==> config.mk <==
export PLATFORM = ihp-sg13g2
export DESIGN_NAME = seven_segment_decoder_flat
export DESIGN_NICKNAME = d
export VERILOG_FILES = /design/src/rtl/seven_segment_pkg.sv /design/src/rtl/seven_segment_decoder_if.sv /design/src/rtl/seven_segment_lut.sv /design/src/rtl/seven_segment_decoder.sv /design/src/flat_wrapper.sv
export SDC_FILE = /design/constraint.sdc
export NUM_CORES = 1
export LEC_CHECK = 0
export ABC_AREA = 1
export BUFFER_PORTS_ARGS = -buffer_cell sg13g2_buf_2
export CAP_MARGIN = 10
export CORE_AREA = 35 35 98 101
export DETAILED_ROUTE_END_ITERATION = 8
export DIE_AREA = 0 0 133 136
export SYNTH_ARGS = -nofsm -noshare
export SYNTH_HDL_FRONTEND = slang
export SYNTH_SLANG_ARGS = --single-unit
export TNS_END_PERCENT = 20
==> constraint.sdc <==
create_clock -name clk -period 1.5 [get_ports clk]
set_input_delay 0.15 -clock clk [delete_from_list [all_inputs] [get_ports clk]]
set_output_delay 0.15 -clock clk [all_outputs]
set_load 0.02 [all_outputs]
==> src/rtl/seven_segment_pkg.sv <==
// rtl/seven_segment_pkg.sv - segment pattern constants and types for the seven-segment decoder
// Purpose: shared segment-vector type, lit patterns for 0-9 and A-F, blank, polarity helper.
// Ports: none (package).
package seven_segment_pkg;

    // Segment vector, bit order a..g with a in the MSB.
    typedef logic [6:0] seg_t;

    localparam seg_t SEG_0     = 7'b1111110;
    localparam seg_t SEG_1     = 7'b0110000;
    localparam seg_t SEG_2     = 7'b1101101;
    localparam seg_t SEG_3     = 7'b1111001;
    localparam seg_t SEG_4     = 7'b0110011;
    localparam seg_t SEG_5     = 7'b1011011;
    localparam seg_t SEG_6     = 7'b1011111;
    localparam seg_t SEG_7     = 7'b1110000;
    localparam seg_t SEG_8     = 7'b1111111;
    localparam seg_t SEG_9     = 7'b1111011;
    localparam seg_t SEG_A     = 7'b1110111;
    localparam seg_t SEG_B     = 7'b0011111;
    localparam seg_t SEG_C     = 7'b1001110;
    localparam seg_t SEG_D     = 7'b0111101;
    localparam seg_t SEG_E     = 7'b1001111;
    localparam seg_t SEG_F     = 7'b1000111;
    localparam seg_t SEG_BLANK = 7'b0000000;

    // Common-anode displays want every segment inverted, blank included.
    function automatic seg_t apply_polarity(input seg_t pattern, input bit active_low);
        return active_low ? ~pattern : pattern;
    endfunction

endpackage

==> src/rtl/seven_segment_decoder_if.sv <==
// rtl/seven_segment_decoder_if.sv - code-in / segments-out bundle for the seven-segment decoder
// Purpose: groups the 4 code bits and the 7 segment outputs.
// Signals: x0 (code MSB) .. x3 (code LSB); a..g segment enables.
// Modports: master drives the code and reads segments; slave is the decoder side.
interface seven_segment_decoder_if;

    logic x0;
    logic x1;
    logic x2;
    logic x3;
    logic a;
    logic b;
    logic c;
    logic d;
    logic e;
    logic f;
    logic g;

    modport master (
        output x0, x1, x2, x3,
        input  a, b, c, d, e, f, g
    );

    modport slave (
        input  x0, x1, x2, x3,
        output a, b, c, d, e, f, g
    );

endinterface

==> src/rtl/seven_segment_lut.sv <==
// rtl/seven_segment_lut.sv - combinational code-to-segment lookup
// Purpose: maps a 4-bit code to an unregistered lit pattern (a..g, active-high).
// Ports: code (4-bit, in), hex_en (in, 1 = show A-F for 10-15), pattern (7-bit, out).
module seven_segment_lut
    import seven_segment_pkg::*;
(
    input  logic [3:0] code,
    input  logic       hex_en,
    output seg_t       pattern
);

    // Case items compare exactly, so a code carrying X/Z matches nothing
    // and falls to the default blank rather than propagating X.
    always_comb begin
        pattern = SEG_BLANK;
        case (code)
            4'd0:    pattern = SEG_0;
            4'd1:    pattern = SEG_1;
            4'd2:    pattern = SEG_2;
            4'd3:    pattern = SEG_3;
            4'd4:    pattern = SEG_4;
            4'd5:    pattern = SEG_5;
            4'd6:    pattern = SEG_6;
            4'd7:    pattern = SEG_7;
            4'd8:    pattern = SEG_8;
            4'd9:    pattern = SEG_9;
            4'd10:   pattern = hex_en ? SEG_A : SEG_BLANK;
            4'd11:   pattern = hex_en ? SEG_B : SEG_BLANK;
            4'd12:   pattern = hex_en ? SEG_C : SEG_BLANK;
            4'd13:   pattern = hex_en ? SEG_D : SEG_BLANK;
            4'd14:   pattern = hex_en ? SEG_E : SEG_BLANK;
            4'd15:   pattern = hex_en ? SEG_F : SEG_BLANK;
            default: pattern = SEG_BLANK;
        endcase
    end

endmodule

==> src/rtl/seven_segment_decoder.sv <==
// rtl/seven_segment_decoder.sv - registered BCD/hex to seven-segment decoder
// Purpose: decodes {x0,x1,x2,x3} into registered segment enables, one cycle latency.
// Ports: clk (rising edge), rst (sync, active-high), bus (slave: x0..x3 in, a..g out).
// Parameters: ACTIVE_LOW (1 = invert all segments), HEX_EN (1 = show A-F for 10-15).
module seven_segment_decoder
    import seven_segment_pkg::*;
#(
    parameter bit ACTIVE_LOW = 1'b0,
    parameter bit HEX_EN     = 1'b0
)
(
    input  logic                        clk,
    input  logic                        rst,
    seven_segment_decoder_if.slave      bus
);

    localparam seg_t SEG_UNLIT = apply_polarity(SEG_BLANK, ACTIVE_LOW);

    logic [3:0] code;
    seg_t       pattern;
    seg_t       seg_d;
    seg_t       seg_q;

    assign code = {bus.x0, bus.x1, bus.x2, bus.x3};

    seven_segment_lut u_lut (
        .code    (code),
        .hex_en  (HEX_EN),
        .pattern (pattern)
    );

    always_comb begin
        seg_d = apply_polarity(pattern, ACTIVE_LOW);
    end

    always_ff @(posedge clk) begin
        if (rst) begin
            seg_q <= SEG_UNLIT;
        end else begin
            seg_q <= seg_d;
        end
    end

    assign bus.a = seg_q[6];
    assign bus.b = seg_q[5];
    assign bus.c = seg_q[4];
    assign bus.d = seg_q[3];
    assign bus.e = seg_q[2];
    assign bus.f = seg_q[1];
    assign bus.g = seg_q[0];

endmodule

==> src/flat_wrapper.sv <==
// flat-port wrapper written by rule: the top's interface ports become plain ports
module seven_segment_decoder_flat import seven_segment_pkg::*;
#(
    parameter bit ACTIVE_LOW = 1'b0,
    parameter bit HEX_EN     = 1'b0
)
  (clk, rst, bus_x0, bus_x1, bus_x2, bus_x3, bus_a, bus_b, bus_c, bus_d, bus_e, bus_f, bus_g);
  seven_segment_decoder_if bus_i ();
  input  logic clk;
  input  logic rst;
  input wire logic [$bits(bus_i.x0)-1:0] bus_x0;
  input wire logic [$bits(bus_i.x1)-1:0] bus_x1;
  input wire logic [$bits(bus_i.x2)-1:0] bus_x2;
  input wire logic [$bits(bus_i.x3)-1:0] bus_x3;
  output wire logic [$bits(bus_i.a)-1:0] bus_a;
  output wire logic [$bits(bus_i.b)-1:0] bus_b;
  output wire logic [$bits(bus_i.c)-1:0] bus_c;
  output wire logic [$bits(bus_i.d)-1:0] bus_d;
  output wire logic [$bits(bus_i.e)-1:0] bus_e;
  output wire logic [$bits(bus_i.f)-1:0] bus_f;
  output wire logic [$bits(bus_i.g)-1:0] bus_g;
  assign bus_i.x0 = bus_x0;
  assign bus_i.x1 = bus_x1;
  assign bus_i.x2 = bus_x2;
  assign bus_i.x3 = bus_x3;
  assign bus_a = bus_i.a;
  assign bus_b = bus_i.b;
  assign bus_c = bus_i.c;
  assign bus_d = bus_i.d;
  assign bus_e = bus_i.e;
  assign bus_f = bus_i.f;
  assign bus_g = bus_i.g;
  seven_segment_decoder #(.ACTIVE_LOW(ACTIVE_LOW), .HEX_EN(HEX_EN)) u_core (.clk(clk), .rst(rst), .bus(bus_i));
endmodule
Word-level counts from Yosys, hierarchy flattened. Index checks and enable logic that the tools add are counted.

Flip-flop bits (word level): 7. Input bits: 6. Output and inout port bits: 7. Word-level logic and storage cells: 19.

Multiplexer cells: 1. Reductions and logical operators: 2. Equality and inequality tests: 15.

Operator list (count): case mux 7 bit (11 select lines) (1); equality test 4 bit, second input constant (8); equality test 4 x 3 -> 1 bit, second input constant (4); equality test 4 x 2 -> 1 bit, second input constant (2); OR reduction 6 bit (1); equality test 4 x 1 -> 1 bit, second input constant (1); logical NOT 4 bit (1).

Logic depth before layout (Yosys ltp). Gate-level depths: netlist (run 1).

Depth after elaboration: 3. Gate-level depth with buffers: 5. Gate-level depth less buffers: 5.

Cells and area by module. A second synthesis (run 1) with hierarchy kept.

Cells, all modules: 71. Area total of the unflattened synthesis: 889.1 sq um.

By module, submodules not included: seven_segment_decoder (area an instance 471.7 sq um, times used 1, cells an instance 23, sequential area each 342.9 sq um); seven_segment_lut (area an instance 417.3 sq um, times used 1, cells an instance 48, sequential area each 0.0 sq um).

Least setup slack after synthesis (run 1). No wires, ideal clock.

Path kind: in2reg. Start: input bus_x2. End: register u_core.seg_q[2]. Cell stages on the path: 3. Arrival time: 0.447 ns. Data required time: 1.371 ns. Path slack: 0.923 ns. Cell sequence: nor2_2 -> o21ai_1 -> nor2_1.

Word-level cells in the longest chain between the ends: 3.

Ends and longest elaborated chain: start: declaration (line flat_wrapper.sv:13) `input wire logic [$bits(bus_i.x2)-1:0] bus_x2;`; equality test 4 bit (line seven_segment_lut.sv:16) `case (code)`; OR reduction 6 bit (no line); case mux 7 bit (11 select lines) * (line seven_segment_lut.sv:16); end signal: assignment (line seven_segment_decoder.sv:40) `seg_q <= seg_d;`; end: declaration (line seven_segment_decoder.sv:22) `seg_t seg_q;`.

Every way passes the cells marked *; elsewhere a longest branch is shown, timed or not. A chain may end at the register's enable or synchronous reset.

Worst setup path after layout (run 1). Same ends and word-level chain as after synthesis.

==> impl_metrics.toml, run 1 <==
[logic_synthesis]
avgSynthCellArea_um2 = 14.4
yosys_warnings = 1
synth_area_leaders = "dfrbpq_1, nor2_1, nand2_1, a21oi_1, o21ai_1"
yosys_register_bits = 7
ys_top_cells_by_count = "nor2_1, nand2_1, dfrbpq_1"
yosysMostFrequentCell = "nor2_1"
ys_types = 12
synth_top_area_share_pct = 52.8
yosysTopAreaCell = "dfrbpq_1"
syn_inst = 45
netlist_area_um2 = 650
seq_area_frac_synth_pct = 52.8
ys.flop_type = "dfrbpq_1"

[floorplanning]
dieHeight_um = 136
io_pins = 13
design.core.area_um2 = 3800
rows = 16
initial_core_util_pct = 17.1
fp.dieArea_um2 = 18100
tap_cells = 0
die_width_um = 133

[critical_path]
cp.arrival_ns = 0.66
cp_cell_sequence = "buf_2 -> nor2_2 -> o21ai_1 -> nor2_1"
setup.worst_path.end_class = "flip-flop"
worstPathMaxFanout = 7
slowest_delay_ns = 0.26
slowest_stage = "o21ai_1"
cp_data_required_time_ns = 1.52
path_class = "input port to flip-flop"
worstSetupStartpointType = "input port"

[drt]
detail-route-antenna-nets = 0
via_per_inst = 4.75
num_vias = 318
routed_wl_um = 1320
first_pass_iters = 3
routedWlPerCell_um = 19.7
metal2_length_um = 442
wl_metal3_um = 879
drtIter0Drc = 4
drcViolationCount = 0
route.metal4.wl_um = 0

[job]
maxCapViolations = 0

[timing]
slew_headroom_pct = 88.0
period_needed_ns = 0.636
slew_violations = 0
drv_fanout = 0
rsz0062_at_grt = "false"
finalSetupTns_ns = 0
tightest_slew_ns = 0.302
fin_crit_sh_pct = 42.4
setup_viol = 0
hold_viol_final = 0
layout_setup_ws_ns = 0.864
clock.fmax_mhz = 1570

[power_and_ir_drop]
powerDensity_nw_per_um2 = 472
p_leak_nw = 187
ir_drop_mv = 0.928

[finish]
layout-drive-gt1-share_pct = 25.4
fillCellCount = 282
fin_nets = 74
reg_top3 = "u_core.seg_q (7)"
antenna_cells = 0
registers.top_by_ff_count = "u_core.seg_q"
area_growth_pct = 28.5
largest_reg_flops = 7
multi_input_area_um2 = 259
seq_area_um2 = 343

[grt]
grt_pass1_wl_um = 1860
grt_max_degree = 8
grt-ovfl-total = 0
grt_util_metal4_pct = 0
antenna_found_initial = 0
grt_util_metal3_pct = 2.56
grt_use_metal2_pct = 1.57
track_usage_pct = 1.07
top_usage_layer = "Metal3"
grt_pass1_vias = 327

[clock_network]
cts_tree = "built"
cts-root-buf = "buf_2"
clock_path_buffers = 2
cts_setup_buffers = 0
cts.sinks = 7
ctsResizeCount = 0
clk_pin_slew_ns = 0.04
htree_levels = 1
ctsHoldBuffers = 0
cts-buffers-inserted = 3

[worst_hold_path]
hold_start = "bus_x2"
hold_end = "u_core.seg_q[0]"
hold_class = "input port to flip-flop"
holdPathStages = 3

[placed_design]
dp_slack_ns = 0.701
hpwl_um = 1140
port_buffers = 12
place_congestion = 0.471

[status]
status = "finished, final reports clean"
power by group:
group          internal [W]   total, W  switching, W
registers          0.000264   0.000266    0.00000127
logic             0.0000170  0.0000479     0.0000309
clock network     0.0000413  0.0000803     0.0000387
cells in the final DEF (no fill, tap or decap):
cell      count
buf_2        15
nor2_1       12
nand2_1      10
dfrbpq_1      7
tiehi         7
inv_1         5
o21ai_1       3
a21oi_1       3
nand3_1       1
inv_8         1
nor2_2        1
xnor2_1       1
a22oi_1       1
metrics by stage:
step / total power (W) / cell area [um^2] / hold WS (ns) / cells / util (%)
detailed placement: 0.000318 / 802 / 0.399 / 63 / 21.1
global placement: 0.000317 / 802 / 0.398 / 63 / 21.1
finish: 0.000394 / 835 / 0.252 / 67 / 21.9
floorplan: 0.000295 / 693 / 0.264 / 51 / -
CTS: 0.000398 / 835 / 0.244 / 67 / 21.9
global route: 0.000411 / 835 / 0.258 / 67 / 21.9
cell type report:
cell class,count,share of cell area (%)
clock buffers,3,3.26
clock inverters,1,0.652
inverters,5,4.78
multi-input cells,32,31.1
flip-flops and latches,7,41.1
tie cells,7,6.09
repair buffers,12,13.0
kinds of logic after synthesis:
family / count (synthesis) / share of synthesized area, %
and+or+nand+nor: 24 / 27.7
other: 1 / 1.12
AOI/OAI and AO/OA: 7 / 10.1
DFF: 7 / 52.8
buffers and inverters: 5 / 6.15
xor gates and xnor gates: 1 / 2.23
metal layers:
| layer | share of wire, % | vias up |
|---|---|---|
| Metal1 | - | 181 |
| Metal4 | 0 | 0 |
| Metal2 | 33 | 137 |
| Metal3 | 66 | 0 |
| Metal5 | 0 | - |
worst max-delay path, delay by kind of cell:
family / cells / cell delay (ns)
AND/OR/NAND/NOR: 2 / 0.15
AO/OA/AOI/OAI: 1 / 0.26
buffers and inverters: 1 / 0.10
worst max path at each step:
stage | from | end | slack [ns]
after CTS | bus_x2 | u_core.seg_q[1] | 0.86
after detailed placement | bus_x2 | u_core.seg_q[1] | 0.70
after global routing | bus_x0 | u_core.seg_q[6] | 0.81
after global placement | bus_x2 | u_core.seg_q[2] | 0.73
after floorplan | bus_x2 | u_core.seg_q[2] | 0.92
final | bus_x2 | u_core.seg_q[2] | 0.86
No activity file was read; power rests on OpenSTA's default activity.
==> run 2, diff against run 1 <==
--- a/config.mk
+++ b/config.mk
@@ -5,7 +5,7 @@
 export SDC_FILE = /design/constraint.sdc
 export NUM_CORES = 1
 export LEC_CHECK = 0
-export ABC_AREA = 1
+export ABC_AREA = 0
 export BUFFER_PORTS_ARGS = -buffer_cell sg13g2_buf_2
 export CAP_MARGIN = 10
 export CORE_AREA = 35 35 98 101
==> constraint.sdc (replaced) <==
create_clock -name clk -period 0.8 [get_ports clk]
set_input_delay 0.08 -clock clk [delete_from_list [all_inputs] [get_ports clk]]
set_output_delay 0.08 -clock clk [all_outputs]
set_load 0.02 [all_outputs]
==> run 2 against run 1 <==
Effect of this change:
- cell count down 15%
- clock power up 92%
- synthesized area decreased by 0.84%
- critical endpoint is now bus_f
- largest cell class unchanged
==> impl_metrics.toml, run 2 <==
[timing]
slew_headroom_pct = 95.2
clock.fmax_mhz = 1990
setup_viol = 0
drv_fanout = 0
period_needed_ns = 0.502
fin_crit_sh_pct = 62.8
slew_violations = 0
hold_viol_final = 0
rsz0062_at_grt = "false"
finalSetupTns_ns = 0
tightest_slew_ns = 0.120

[logic_synthesis]
synth_area_leaders = "dfrbpq_1, a21oi_1, buf_16, o21ai_1, a21oi_2"
ys_types = 16
seq_area_frac_synth_pct = 53.2
netlist_area_um2 = 644
ys_top_cells_by_count = "dfrbpq_1, a21oi_1, o21ai_1"
yosysTopAreaCell = "dfrbpq_1"
avgSynthCellArea_um2 = 18.4
ys.flop_type = "dfrbpq_1"
yosysMostFrequentCell = "dfrbpq_1"
syn_inst = 35
yosys_register_bits = 7
yosys_warnings = 1
synth_top_area_share_pct = 53.2

[power_and_ir_drop]
p_leak_nw = 189
ir_drop_mv = 1.82
seqPwrFrac_pct = 67.4
sw_frac_of_total_pct = 18.0
pwr-share-comb_pct = 11.8
intPower_w = 0.000608
switchingPower_w = 0.000133
powerDensity_nw_per_um2 = 936
p_clk_share_pct = 20.8

[finish]
antenna_cells = 0
fillCellCount = 282
largest_reg_flops = 7
registers.top_by_ff_count = "u_core.seg_q"
layout_commonest_cell = "buf_2"
layout-drive-gt1-share_pct = 33.3
area_growth_pct = 22.8
utilization_pct = 20.8
reg_top3 = "u_core.seg_q (7)"
fin_nets = 64
final_cell_mix = "buf_2, dfrbpq_1, tiehi"

[drt]
routed_wl_um = 1290
metal2_length_um = 597
drtIter0Drc = 3
drcViolationCount = 0
via_per_inst = 4.95
detail-route-antenna-nets = 0
wl_metal3_um = 695
first_pass_iters = 2
routedWlPerCell_um = 22.7
num_vias = 282
route.metal4.wl_um = 0

[floorplanning]
io_pins = 13
dieHeight_um = 136
initial_core_util_pct = 16.9
design.core.area_um2 = 3800
rows = 16
fp.dieArea_um2 = 18100
tap_cells = 0
die_width_um = 133

[grt]
grt-ovfl-total = 0
track_usage_pct = 1.01
grt_max_degree = 9
antenna_found_initial = 0
grt_pass1_vias = 304
grt_pass1_wl_um = 1840

[critical_path]
cp_data_required_time_ns = 0.72
slowest_stage = "dfrbpq_1"
worstPathMaxFanout = 1
critPathTopFamily = "flip-flops"
setup.worst_path.end_class = "output port"
cp_cell_sequence = "buf_2"
slowest_delay_ns = 0.18
path_class = "flip-flop to output port"
critical_path_buf_inv_count = 1
cp.arrival_ns = 0.42
worstSetupStartpointType = "flip-flop"

[clock_network]
cts-buffers-inserted = 3
cts-root-buf = "buf_2"
clk_pin_slew_ns = 0.04
clock_path_buffers = 2
htree_levels = 1
ctsResizeCount = 0
cts_setup_buffers = 0
ctsHoldBuffers = 0
cts.sinks = 7
cts_tree = "built"

[placed_design]
port_buffers = 12
place_congestion = 0.470
hpwl_um = 1120

[worst_hold_path]
hold_class = "input port to flip-flop"

[status]
status = "finished, final reports clean"

[job]
maxCapViolations = 0
-- run 2: layer usage --
metal	track usage [%]	share of wire (%)	vias up
Metal3	1.84	54	0
Metal1	-	-	161
Metal5	0	0	-
Metal2	2.26	46	121
Metal4	0	0	0
-- run 2: cells by family after synthesis --
family | share of synthesized area, %
buffers and inverters | 8.73
other | 1.13
DFF | 53.2
AOI/OAI and AO/OA | 24.2
and+or+nand+nor | 12.7
-- run 2: path summary, 6_finish.rpt --
| check | slack [ns] | cells past startpoint | endpoint | from |
|---|---|---|---|---|
| max | 0.30 | 1 | bus_f | u_core.seg_q[1] |
| min | 0.09 | 2 | u_core.seg_q[5] | rst |
-- run 2: power by group through the flow --
stage	clock network (W)	logic [W]	registers (W)
finish	0.000154	0.0000872	0.000499
floorplan	0	0.0000429	0.000518
detailed placement	0	0.0000891	0.000505
global placement	0	0.0000886	0.000505
CTS	0.000162	0.0000893	0.000499
global route	0.000173	0.0000978	0.000500
-- run 2: stage by stage --
step	setup slack [ns]	total power, W	instance area [um^2]	hold slack (ns)	std cells
after global routing	0.255	0.000771	791	0.0936	57
after CTS	0.283	0.000750	791	0.0884	57
after floorplan	0.325	0.000561	688	0.133	41
after detailed placement	0.147	0.000594	758	0.251	53
final	0.298	0.000741	791	0.0880	57
after global placement	0.161	0.000594	758	0.247	53
-- run 2: cell type report --
| type | count | area (um^2) | area share (%) |
|---|---|---|---|
| clock buffer | 3 | 27.2 | 3.44 |
| clock inverter | 1 | 5.44 | 0.688 |
| sequential | 7 | 343 | 43.3 |
| tie | 7 | 50.8 | 6.42 |
| inverter | 2 | 10.9 | 1.38 |
| timing repair buffer | 13 | 116 | 14.7 |
| multi-input combinational | 24 | 238 | 30.0 |
